File: config.mk
export PLATFORM = ihp-sg13g2
export DESIGN_NAME = ram_copy_master_flat
export DESIGN_NICKNAME = d
export VERILOG_FILES = /design/src/rtl/ram_copy_master_pkg.sv /design/src/rtl/ram_copy_master_if.sv /design/src/rtl/ram_copy_master.sv /design/src/flat_wrapper.sv
export SDC_FILE = /design/constraint.sdc
export NUM_CORES = 1
export LEC_CHECK = 0
export BUFFER_PORTS_ARGS = -buffer_cell sg13g2_buf_2
export CORE_MARGIN = 22
export CORE_UTILIZATION = 54
export DETAILED_ROUTE_END_ITERATION = 8
export PLACE_DENSITY = 0.88
export SLEW_MARGIN = 5
export SYNTH_ARGS = -nofsm -noshare
export SYNTH_HDL_FRONTEND = slang
export SYNTH_SLANG_ARGS = --single-unit
export TNS_END_PERCENT = 30
File: constraint.sdc
create_clock -name Clk -period 1.75 [get_ports Clk]
set_input_delay 0.2625 -clock Clk [delete_from_list [all_inputs] [get_ports Clk]]
set_output_delay 0.2625 -clock Clk [all_outputs]
set_load 0.005 [all_outputs]
File: src/rtl/ram_copy_master_pkg.sv
// Shared types and width defaults for the RAM block-copy master.
package ram_copy_master_pkg;

  localparam int RAM_ADDR_W = 8;
  localparam int RAM_DATA_W = 8;

  typedef enum logic [2:0] {IDLE, READ, WAIT, WRITE, FINISH} copy_state_t;

endpackage

File: src/rtl/ram_copy_master_if.sv
// RAM bus between the copy master (initiator) and the ucontroller RAM (target).
interface ram_copy_master_if
  import ram_copy_master_pkg::*;
#(
  parameter int ADDR_W = RAM_ADDR_W,
  parameter int DATA_W = RAM_DATA_W
);
  logic              Cs;
  logic              Wen;
  logic              Oen;
  logic [ADDR_W-1:0] Address;
  logic [DATA_W-1:0] DataOut;
  logic [DATA_W-1:0] DataIn;

  modport master (output Cs, Wen, Oen, Address, DataOut, input DataIn);
  modport slave  (input Cs, Wen, Oen, Address, DataOut, output DataIn);
endinterface

File: src/rtl/ram_copy_master.sv
// Byte-wise forward block copy inside RAM: READ, WAIT (READ_LATENCY), WRITE per byte.
// Optional running byte checksum when RAM_COPY_MASTER_CHECKSUM_EN is defined.
module ram_copy_master
  import ram_copy_master_pkg::*;
#(
  parameter int READ_LATENCY = 1,
  parameter int ADDR_W       = RAM_ADDR_W,
  parameter int DATA_W       = RAM_DATA_W
) (
  input  logic              Clk,
  input  logic              Rst,
  input  logic              Start,
  input  logic [ADDR_W-1:0] SrcAddr,
  input  logic [ADDR_W-1:0] DstAddr,
  input  logic [ADDR_W-1:0] Len,
  output logic              Busy,
  output logic              Done,
  ram_copy_master_if.master ram
`ifdef RAM_COPY_MASTER_CHECKSUM_EN
  ,
  output logic [DATA_W-1:0] Checksum
`endif
);

  localparam int LAT_W = 2;
  localparam logic [LAT_W-1:0] LAT_LAST = LAT_W'(READ_LATENCY - 1);

  copy_state_t       state_q, state_nxt;
  logic [ADDR_W-1:0] src_q, src_nxt, dst_q, dst_nxt, rem_q, rem_nxt;
  logic [LAT_W-1:0]  lat_q, lat_nxt;
  logic              busy_q, busy_nxt, done_q, done_nxt;
  logic              cs_q, cs_nxt, wen_q, wen_nxt, oen_q, oen_nxt;
  logic [ADDR_W-1:0] addr_q, addr_nxt;
  logic [DATA_W-1:0] dout_q, dout_nxt;
`ifdef RAM_COPY_MASTER_CHECKSUM_EN
  logic [DATA_W-1:0] sum_q, sum_nxt;
`endif

  always_ff @(posedge Clk or posedge Rst) begin
    if (Rst) begin
      state_q <= IDLE;
      src_q   <= '0;
      dst_q   <= '0;
      rem_q   <= '0;
      lat_q   <= '0;
      busy_q  <= 1'b0;
      done_q  <= 1'b0;
      cs_q    <= 1'b0;
      wen_q   <= 1'b0;
      oen_q   <= 1'b0;
      addr_q  <= '0;
      dout_q  <= '0;
`ifdef RAM_COPY_MASTER_CHECKSUM_EN
      sum_q   <= '0;
`endif
    end else begin
      state_q <= state_nxt;
      src_q   <= src_nxt;
      dst_q   <= dst_nxt;
      rem_q   <= rem_nxt;
      lat_q   <= lat_nxt;
      busy_q  <= busy_nxt;
      done_q  <= done_nxt;
      cs_q    <= cs_nxt;
      wen_q   <= wen_nxt;
      oen_q   <= oen_nxt;
      addr_q  <= addr_nxt;
      dout_q  <= dout_nxt;
`ifdef RAM_COPY_MASTER_CHECKSUM_EN
      sum_q   <= sum_nxt;
`endif
    end
  end

  always_comb begin
    state_nxt = state_q;
    src_nxt   = src_q;
    dst_nxt   = dst_q;
    rem_nxt   = rem_q;
    lat_nxt   = lat_q;
    dout_nxt  = dout_q;
    addr_nxt  = addr_q;
    unique case (state_q)
      IDLE: if (Start) begin
        src_nxt   = SrcAddr;
        dst_nxt   = DstAddr;
        rem_nxt   = Len;
        state_nxt = (Len == '0) ? FINISH : READ;
      end
      READ: begin
        lat_nxt   = '0;
        state_nxt = WAIT;
      end
      WAIT: if (lat_q == LAT_LAST) begin
        // DataOut doubles as the byte buffer so the write can issue next cycle
        dout_nxt  = ram.DataIn;
        state_nxt = WRITE;
      end else begin
        lat_nxt = lat_q + 1'b1;
      end
      WRITE: begin
        src_nxt   = src_q + 1'b1;
        dst_nxt   = dst_q + 1'b1;
        rem_nxt   = rem_q - 1'b1;
        state_nxt = (rem_q == ADDR_W'(1)) ? FINISH : READ;
      end
      FINISH:  state_nxt = IDLE;
      default: state_nxt = IDLE;
    endcase

    // Bus outputs are registered, so they are decoded from the next state
    cs_nxt   = (state_nxt == READ) || (state_nxt == WRITE);
    oen_nxt  = (state_nxt == READ);
    wen_nxt  = (state_nxt == WRITE);
    busy_nxt = (state_nxt == READ) || (state_nxt == WAIT) || (state_nxt == WRITE);
    done_nxt = (state_nxt == FINISH);
    if (state_nxt == READ)  addr_nxt = src_nxt;
    if (state_nxt == WRITE) addr_nxt = dst_q;
  end

`ifdef RAM_COPY_MASTER_CHECKSUM_EN
  always_comb begin
    sum_nxt = sum_q;
    if (state_q == IDLE && Start) sum_nxt = '0;
    else if (state_q == WRITE)    sum_nxt = sum_q + dout_q;
  end
  assign Checksum = sum_q;
`endif

  assign Busy        = busy_q;
  assign Done        = done_q;
  assign ram.Cs      = cs_q;
  assign ram.Wen     = wen_q;
  assign ram.Oen     = oen_q;
  assign ram.Address = addr_q;
  assign ram.DataOut = dout_q;

endmodule

File: src/flat_wrapper.sv
// flat-port wrapper written by rule: the top's interface ports become plain ports
module ram_copy_master_flat import ram_copy_master_pkg::*;
#(
  parameter int READ_LATENCY = 1,
  parameter int ADDR_W       = RAM_ADDR_W,
  parameter int DATA_W       = RAM_DATA_W
)
  (Clk, Rst, Start, SrcAddr, DstAddr, Len, Busy, Done, ram_Cs, ram_Wen, ram_Oen, ram_Address, ram_DataOut, ram_DataIn);
  ram_copy_master_if #(.ADDR_W(ADDR_W), .DATA_W(DATA_W)) ram_i ();
  input  logic Clk;
  input  logic Rst;
  input  logic Start;
  input  logic [ADDR_W-1:0] SrcAddr;
  input  logic [ADDR_W-1:0] DstAddr;
  input  logic [ADDR_W-1:0] Len;
  output logic Busy;
  output logic Done;
  output wire logic [$bits(ram_i.Cs)-1:0] ram_Cs;
  output wire logic [$bits(ram_i.Wen)-1:0] ram_Wen;
  output wire logic [$bits(ram_i.Oen)-1:0] ram_Oen;
  output wire logic [$bits(ram_i.Address)-1:0] ram_Address;
  output wire logic [$bits(ram_i.DataOut)-1:0] ram_DataOut;
  input wire logic [$bits(ram_i.DataIn)-1:0] ram_DataIn;
  assign ram_Cs = ram_i.Cs;
  assign ram_Wen = ram_i.Wen;
  assign ram_Oen = ram_i.Oen;
  assign ram_Address = ram_i.Address;
  assign ram_DataOut = ram_i.DataOut;
  assign ram_i.DataIn = ram_DataIn;
  ram_copy_master #(.READ_LATENCY(READ_LATENCY), .ADDR_W(ADDR_W), .DATA_W(DATA_W)) u_core (.Clk(Clk), .Rst(Rst), .Start(Start), .SrcAddr(SrcAddr), .DstAddr(DstAddr), .Len(Len), .Busy(Busy), .Done(Done), .ram(ram_i));
endmodule
==> impl_results.md, run 1 <==
- Sequential area share after synthesis: 54.6%
- Vias per std cell: approximately 6.5
- IO Pins: between 50 and 60
- Hold_buf cts: 0
- Crit-path leading delay family: simple AND/OR/NAND/NOR gates
- ANT nets after route: 0
- CP Data Arrival Time: about 1600 ps
- Clock buffer depth: 2
- DR WL Metal4: 444 um
- GRT overflow: 0
- Wire length per cell: 27.7 um
- CTS H-Tree Depth: 3
- Synth warnings: 1
- Worst Hold Slack: 210 ps
- Setup TNS: 0 ps
- Post-DP HPWL: 7.32 mm
- Post-CTS setup buffer count: 0
- Commonest cells after routing, fill and taps aside: buf_2 (56), dfrbpq_1 (48), nand2_1 (25), buf_1 (25), o21ai_1 (23)
- Unrepaired setup endpoints after global routing: no
- CP peak stage delay: 290 ps
- Metal3 routed WL: 3.71 mm
- Slew @ Worst Pin: around 360 ps
- Clock skew: 5.89 ps
- CTS tree: built
- Final Hold Fails: 0
- Global-route wire length before repair: 14.1 mm
- Largest fanout on the critical path: 6
- FF+latch count, synth: 48
- Pre-Repair DR Iteration Count: 4
- Post-cts repair resize count: 0
- WS Path Type: reg2reg
- Avg Cell Area, Syn: around 17 um^2
- Final wirelength: 9.11 mm
- # diodes: 0
- Clk Latency, worst-skew pair: 220 ps
- Startpoint Class: flop
- Largest net degree at the start of global routing: 9
- I/O Buffers: 55
- Die area: between 15000 and 20000 um^2
- CP Capture Type: flop
- Max Cap Viol: 0
- DRC viols: 0
- Initial Utilization: between 50% and 60%
- CTS root buf: buf_4
- Cell count after synthesis: around 250
- Vias in the first global route: 2122
- Tot GR Track Use: under 10%
- Final worst slack: slightly below 300 ps
- Outcome: finished, final reports clean
- Worst EP required: 1860 ps
- Routed length on Metal2: between 4 and 5 mm
- Die Width: 133 um
- F_max: 684 MHz
- Antenna violations before repair: 0
- Initial DRC Count: roughly 120
- P&R area growth vs syn: 16.2%
- Die H: 133 um
- Crit path cell chain: or4_1 -> or4_1 -> a221oi_1 -> buf_1 -> nand2_1 -> nand3_1
- Synth cell types: 28
- Total leakage power: 199 nW
- Mapped cell area: 4300 um^2
- Final slew viol count: 0
- # nets final: 366
- Relative slew margins: 85.6%
- Critical-path top delay cell: a221oi_1
- Final Critical Period: around 1500 ps
- Peak VDD IR: about 0.007 V
- Critical path's most frequent cell: or4_1
- Syn nets: 287
- Dpl ws: approximately 320 ps
- Fraction of layout cells with a size suffix above 1: 20.4%
- CTS sink cnt: 48
- Pwr dens: a little over 800 nW/um^2
- Min-Delay Path Class: in2reg
- Commonest non-fill, non-tap cell in the layout: buf_2
- Core Region: 7720 um^2
- Clock buffer count from CTS: 9
- Vias: around 2.1k
- Final setup viols: 0
- N_taps: 0
- Number of fillers in the final layout: roughly 380
- Power consumption: 4.16 mW
- Period utilization: 83.5%
- Buf/Inv on CP: 1
- Clock transition at path regs: 50 ps
- GPL Wtd Cong: 0.506
- Cell Rows: 23
- Max-fanout violation count: 0
[area by class of cell]
type	count	area [um^2]	area share, %
repair buffers	81	689	13.8
inverters	22	120	2.39
flip-flops and latches	48	2350	47.0
multi-input cells	169	1710	34.2
clock buffers	9	131	2.61
[power by group]
| part | switching, mW | internal (mW) | total (mW) |
|---|---|---|---|
| Clock | 0.222 | 0.189 | 0.411 |
| Sequential | 0.230 | 2.17 | 2.40 |
| Combinational | 0.743 | 0.607 | 1.35 |
| Total | 1.19 | 2.97 | 4.16 |
[state kept, by name, indices dropped and copies added (netlist names)]
| register | cells |
|---|---|
| u_core.Busy | 1 |
| u_core.Done | 1 |
| u_core.dst_q | 8 |
| u_core.lat_q | 2 |
| u_core.ram.Address | 8 |
| u_core.ram.DataOut | 8 |
| u_core.ram.Oen | 1 |
| u_core.ram.Wen | 1 |
| u_core.rem_q | 8 |
| u_core.src_q | 8 |
| u_core.state_q | 2 |
[Yosys cell counts]
cell type,number,share of area (%)
a221oi_1,9,3.0
buf_2,7,1.5
a21o_1,6,1.8
nand4_1,1,0.25
xnor2_1,3,1.0
nor3_1,6,1.3
and2_1,6,1.3
inv_1,22,2.8
dfrbpq_1,48,55
nand2_1,25,4.2
nand2b_1,8,1.7
nor2b_1,4,0.84
or2_1,2,0.42
nor4_1,5,1.3
buf_4,2,0.67
nor4_2,1,0.51
and3_1,2,0.59
nand3_1,5,1.1
buf_1,4,0.67
a21oi_1,10,2.1
or2_2,1,0.25
mux2_1,8,3.4
or4_1,3,1.0
a22oi_1,17,4.3
o21ai_1,23,4.8
nor2_1,19,3.2
or3_1,1,0.30
nand3b_1,4,1.2
[logic make-up after synthesis]
logic type,after synthesis,share of synthesized area [%]
DFF,48,54.6
AOI/OAI and AO/OA,65,16.0
buffers and inverters,35,5.61
and+or+nand+nor,93,19.3
xor gates and xnor gates,3,1.01
muxes,8,3.37
[tightest hold or removal path, stage by stage]
cell and delay, ps:
buf_2 60, nand2_1 30, o21ai_1 50
[metal layers]
metal | vias up | GRT usage (%) | part of all wire (%)
Metal4 | 2 | 0 | 4.9
Metal3 | 98 | 10.2 | 41
Metal1 | 1080 | - | -
Metal5 | - | 0 | 0.066
Metal2 | 949 | 19.4 | 54
[path summary, 6_finish.rpt]
kind                       slack (ps)                   startpoint  cells after the start                                end
setup reg to reg                  290  u_core.rem_q[1]$_DFFE_PP0P_                      6  u_core.ram.Address[1]$_DFFE_PP0P_
min in group asynchronous         340                          Rst                      2        u_core.dst_q[3]$_DFFE_PP0P_
hold reg to reg                   310  u_core.rem_q[4]$_DFFE_PP0P_                      2        u_core.rem_q[4]$_DFFE_PP0P_
setup / recovery                  290  u_core.rem_q[1]$_DFFE_PP0P_                      6  u_core.ram.Address[1]$_DFFE_PP0P_
max in group asynchronous         960                          Rst                      4          u_core.src_q[5]$_DFF_PP0_
hold / removal                    210                   DstAddr[4]                      3        u_core.dst_q[4]$_DFFE_PP0P_
[per-stage QoR]
step | cells | util [%] | cell area [um^2]
5_1_grt | 329 | 64.8 | 5000
6_report | 329 | 64.8 | 5000
2_1_floorplan | 252 | - | 4300
4_1_cts | 329 | 64.8 | 5000
3_3_place_gp | 320 | 63.1 | 4870
3_5_place_dp | 320 | 63.1 | 4870
No activity file was read; power rests on OpenSTA's default activity.
==> run 2: changes to the inputs <==
- clock period: 1.75 -> 1.5 ns (I/O delays scaled with it)
==> impl_results.md, run 2 (synthesis gave the netlist of run 1 again) <==
- GRT overflow: 0 (unchanged)
- Startpoint Class: flop
- CTS H-Tree Depth: 3 (unchanged)
- Clock buffer count from CTS: 9 (unchanged)
- Period utilization: 92.8% (+9.3 points)
- Total leakage power: 200 nW (+0.70%)
- N_taps: 0 (unchanged)
- Clk Latency, worst-skew pair: 220 ps (about the same)
- Clock transition at path regs: 50 ps (about the same)
- CP Data Arrival Time: 1500 ps (-70 ps)
- Clock buffer depth: 2 (unchanged)
- Post-cts repair resize count: 0 (unchanged)
- R2r worst-path depth: 6 (unchanged)
- Global-route wire length before repair: 13.1 mm (-6.6%)
- Unrepaired setup endpoints after global routing: no
- Initial Utilization: 55.7% (unchanged)
- Antenna violations before repair: 0 (unchanged)
- CTS sink cnt: 48 (unchanged)
- Hold_buf cts: 0 (unchanged)
- Min-Delay Path Class: in2reg
- Die Width: 133 um (unchanged)
- Initial DRC Count: 182 (+47%)
- IO Pins: 56 (unchanged)
- GPL Wtd Cong: 0.502 (-0.67%)
- Pwr dens: 961 nW/um^2 (+16%)
- Largest fanout on the critical path: 7 (+1)
- Max Cap Viol: 0 (unchanged)
- Die area: 17800 um^2 (unchanged)
- WS Path Type: reg2reg
- # placed instances: 322 (+0.63%)
- Final Hold Fails: 0 (unchanged)
- Tot GR Track Use: 6.68% (-0.43 points)
- Commonest cells after routing, fill and taps aside: buf_2 (61), dfrbpq_1 (48), nand2_1 (25)
- Cell Rows: 23 (unchanged)
- Hold depth: 3 (unchanged)
- F_max: 719 MHz (+5.0%)
- Worst EP required: 1610 ps (-250 ps)
- Largest net degree at the start of global routing: 9 (unchanged)
- DRC viols: 0 (unchanged)
- Vias: 2042 (-4.1%)
- Die H: 133 um (unchanged)
- Core Region: 7720 um^2 (unchanged)
- Vias in the first global route: 1983 (-6.6%)
- Core Util, Final: 65.1% (+0.31 points)
- P&R area growth vs syn: 16.8%
- Max-fanout violation count: 0 (unchanged)
- Pre-Repair DR Iteration Count: 4 (unchanged)
- Final setup viols: 0 (unchanged)
- Number of fillers in the final layout: 375 (-1.6%)
- CTS root buf: buf_4
- Vias per std cell: 6.17 (-4.7%)
- CP Capture Type: flop
- Relative slew margins: 89.5% (+3.9 points)
- Final wirelength: 8.58 mm (-5.8%)
- Peak VDD IR: 0.00967 V (+41%)
- Post-CTS setup buffer count: 0 (unchanged)
- Post-DP HPWL: 6.92 mm (-5.4%)
- Slew @ Worst Pin: 263 ps (-97.9 ps)
- I/O Buffers: 55 (unchanged)
- Fraction of layout cells with a size suffix above 1: 21.8% (+1.4 points)
- Final slew viol count: 0 (unchanged)
- ANT nets after route: 0 (unchanged)
- Commonest non-fill, non-tap cell in the layout: buf_2
- # nets final: 368 (+0.55%)
- Final Critical Period: 1390 ps (-69.4 ps)
- Outcome: finished, final reports clean
- Setup TNS: 0 ps (unchanged)
- Non-Filler Instances: 331 (+0.61%)
- Wire length per cell: 25.9 um (-6.4%)
- # diodes: 0 (unchanged)
- Clock skew: 4.98 ps (-0.915 ps)
- CTS tree: built
-- run 2: per-layer routing --
| layer | part of all wire [%] | wire length [um] | up-vias | track usage, % |
|---|---|---|---|---|
| Metal1 | - | - | 1084 | - |
| Metal4 | 3.6 | 313 | 4 | 0.370 |
| Metal2 | 55 | 4710 | 898 | 18.2 |
| Metal5 | 0.29 | 25 | - | 0 |
| Metal3 | 41 | 3530 | 56 | 9.37 |
-- run 2: worst paths after layout --
kind                                              from                                 to  slack (ps)
hold reg to reg            u_core.rem_q[4]$_DFFE_PP0P_        u_core.rem_q[4]$_DFFE_PP0P_         310
hold / removal                              DstAddr[4]        u_core.dst_q[4]$_DFFE_PP0P_         170
setup reg to reg           u_core.rem_q[1]$_DFFE_PP0P_  u_core.ram.Address[6]$_DFFE_PP0P_         110
min in group asynchronous                          Rst  u_core.ram.DataOut[6]$_DFFE_PP0P_         350
max in group asynchronous                          Rst        u_core.state_q[0]$_DFF_PP0_         770
setup / recovery           u_core.rem_q[1]$_DFFE_PP0P_  u_core.ram.Address[6]$_DFFE_PP0P_         110
-- run 2: layout make-up --
| cell class | count | area [um^2] | share of cell area [%] |
|---|---|---|---|
| timing repair buffer | 83 | 713 | 14.2 |
| clock buffer | 9 | 131 | 2.60 |
| inverter | 22 | 120 | 2.38 |
| multi-input combinational | 169 | 1710 | 34.0 |
| sequential | 48 | 2350 | 46.8 |
-- run 2: where the power goes --
part	internal, mW	switching [mW]
Sequential	2.53	0.262
Clock	0.220	0.256
Combinational	0.720	0.842
Total	3.47	1.36
-- run 2: worst max-delay path, cell delays in order, from the launching register on --
cell	delay [ps]
dfrbpq_1	220
or4_1	250
or4_1	230
a221oi_1	210
buf_2	180
a21o_1	120
a21o_1	60
-- run 2: stage by stage --
step	power (mW)	hold slack (ps)	instance area, um^2	setup WS (ps)
finish	4.83	166	5030	108
global route	5.12	142	5030	10.7
CTS	4.85	148	5020	80.8
detailed placement	4.37	300	4890	105
global placement	4.29	295	4890	149
floorplan	3.80	272	4300	228
==> run 3: changes to the inputs <==
- CORE_UTILIZATION: 54 -> 55
- PLACE_DENSITY: 0.88 -> 0.89
- clock period: 1.5 -> 1.7 ns (I/O delays scaled with it)
==> impl_results.md, run 3 (synthesis gave the netlist of run 1 again) <==
- Startpoint Class: flop
- Die Width: 132 um (-0.61%)
- Period utilization: 85.4% (-7.3 points)
- Wire length per cell: 27.0 um (+4.2%)
- Hold_buf cts: 0 (unchanged)
- Buf/Inv on CP: 1 (unchanged)
- CTS root buf: buf_4
- Clock buffer count from CTS: 9 (unchanged)
- N_taps: 0 (unchanged)
- Final setup viols: 0 (unchanged)
- Placed Area: 4870 um^2 (-0.41%)
- Clock skew: 4.76 ps (-0.223 ps)
- Min-Delay Path Class: in2reg
- Crit-path leading delay family: simple AND/OR/NAND/NOR gates
- Die area: 17500 um^2 (-1.2%)
- GPL Wtd Cong: 0.529 (+5.3%)
- Vias in the first global route: 2157 (+8.8%)
- Final Critical Period: 1450 ps (+60.8 ps)
- CTS H-Tree Depth: 3 (unchanged)
- Setup TNS: 0 ps (unchanged)
- Final slew viol count: 0 (unchanged)
- Final wirelength: 8.86 mm (+3.3%)
- Peak VDD IR: 0.0106 V (+9.3%)
- Worst EP required: 1800 ps (+190 ps)
- Initial DRC Count: 174 (-4.4%)
- Commonest cells after routing, fill and taps aside: buf_2 (57), dfrbpq_1 (48), nand2_1 (25)
- Clock buffer depth: 2 (unchanged)
- Post-CTS setup buffer count: 0 (unchanged)
- # nets final: 365 (-0.82%)
- Fin area: 5000 um^2 (-0.43%)
- Post-cts repair resize count: 0 (unchanged)
- Vias: 2112 (+3.4%)
- Post-DP HPWL: 6.95 mm (+0.46%)
- Max-fanout violation count: 0 (unchanged)
- Fraction of layout cells with a size suffix above 1: 21.0% (-0.72 points)
- IO Pins: 56 (unchanged)
- Cell Rows: 23 (unchanged)
- P&R area growth vs syn: 16.3%
- F_max: 689 MHz (-4.2%)
- Initial Utilization: 56.0% (+0.30 points)
- Vias per std cell: 6.44 (+4.4%)
- Pwr dens: 857 nW/um^2 (-11%)
- DRC viols: 0 (unchanged)
- CP Capture Type: flop
- Largest net degree at the start of global routing: 9 (unchanged)
- Global-route wire length before repair: 13.9 mm (+5.5%)
- Critical path's most frequent cell: or4_1
- CTS tree: built
- Slew @ Worst Pin: 377 ps (+114 ps)
- Critical-path top delay cell: or4_1
- Outcome: finished, final reports clean
- I/O Buffers: 55 (unchanged)
- Number of fillers in the final layout: 379 (+1.1%)
- Die H: 132 um (-0.61%)
- Largest fanout on the critical path: 6 (-1)
- Total leakage power: 198 nW (-1.2%)
- GRT overflow: 0 (unchanged)
- Commonest non-fill, non-tap cell in the layout: buf_2
- Core Region: 7680 um^2 (-0.54%)
- # diodes: 0 (unchanged)
- ANT nets after route: 0 (unchanged)
- Antenna violations before repair: 0 (unchanged)
- Final Hold Fails: 0 (unchanged)
- Final worst slack: 248 ps (+139 ps)
- Dpl ws: 274 ps (+169 ps)
- Tot GR Track Use: 7.11% (+0.43 points)
- CTS sink cnt: 48 (unchanged)
- Power consumption: 4.29 mW (-11%)
- Crit path cell chain: or4_1 -> or4_1 -> a221oi_1 -> buf_1 -> a22oi_1 -> o21ai_1
- Clock transition at path regs: 50 ps (about the same)
- Core Util, Final: 65.2% (+0.070 points)
- Max Cap Viol: 0 (unchanged)
- Pre-Repair DR Iteration Count: 4 (unchanged)
- Unrepaired setup endpoints after global routing: no
- WS Path Type: reg2reg
- CP peak stage delay: 270 ps (+20 ps)
- CP Data Arrival Time: 1560 ps (+60 ps)
- Relative slew margins: 85.0% (-4.6 points)
- Clk Latency, worst-skew pair: 230 ps (about the same)
==> run 3: cell types whose count changed in the layout (fill, tap and decap cells not counted), sizes merged <==
cell	change
buf	-3
==> run 3: layout make-up <==
class	instances	area (um^2)	area share, %
Clock buffer	9	131	2.61
Sequential cell	48	2350	47.0
Multi-Input combinational cell	169	1710	34.2
Inverter	22	120	2.39
Timing Repair Buffer	80	691	13.8
==> run 3: final timing paths <==
check / start / to / slack, ps / cells after the start
worst min-delay path: DstAddr[4] / u_core.dst_q[4]$_DFFE_PP0P_ / 200 / 3
worst min register to register: u_core.Done$_DFF_PP0_ / u_core.state_q[1]$_DFF_PP0_ / 310 / 1
min in group asynchronous: Rst / u_core.ram.Address[0]$_DFFE_PP0P_ / 260 / 2
max in group asynchronous: Rst / u_core.Busy$_DFF_PP0_ / 880 / 4
worst max-delay path: u_core.rem_q[1]$_DFFE_PP0P_ / u_core.ram.Address[5]$_DFFE_PP0P_ / 250 / 6
worst max register to register: u_core.rem_q[1]$_DFFE_PP0P_ / u_core.ram.Address[5]$_DFFE_PP0P_ / 250 / 6
==> run 3: power by group <==
group,internal (mW),switching (mW)
combinational,0.632,0.751
clock,0.195,0.245
sequential,2.23,0.233
==> run 3: layer usage <==
layer / track usage [%] / wire length [um]
Metal3: 10.2 / 3700
Metal2: 19.4 / 4770
Metal5: 0 / 0
Metal4: 0 / 393
==> run 3: worst reg2reg max path: cells and delay by family, from the launching register on <==
kind | cells | stage delay (ps)
buffers and inverters | 1 | 190
AND/OR/NAND/NOR | 2 | 510
flip-flops | 1 | 220
AO/OA/AOI/OAI | 3 | 400
==> run 3: per-stage QoR <==
step	hold WS [ps]	std cells
finish	198	328
global route	186	328
CTS	195	328
detailed placement	292	319
global placement	287	319
floorplan	272	252
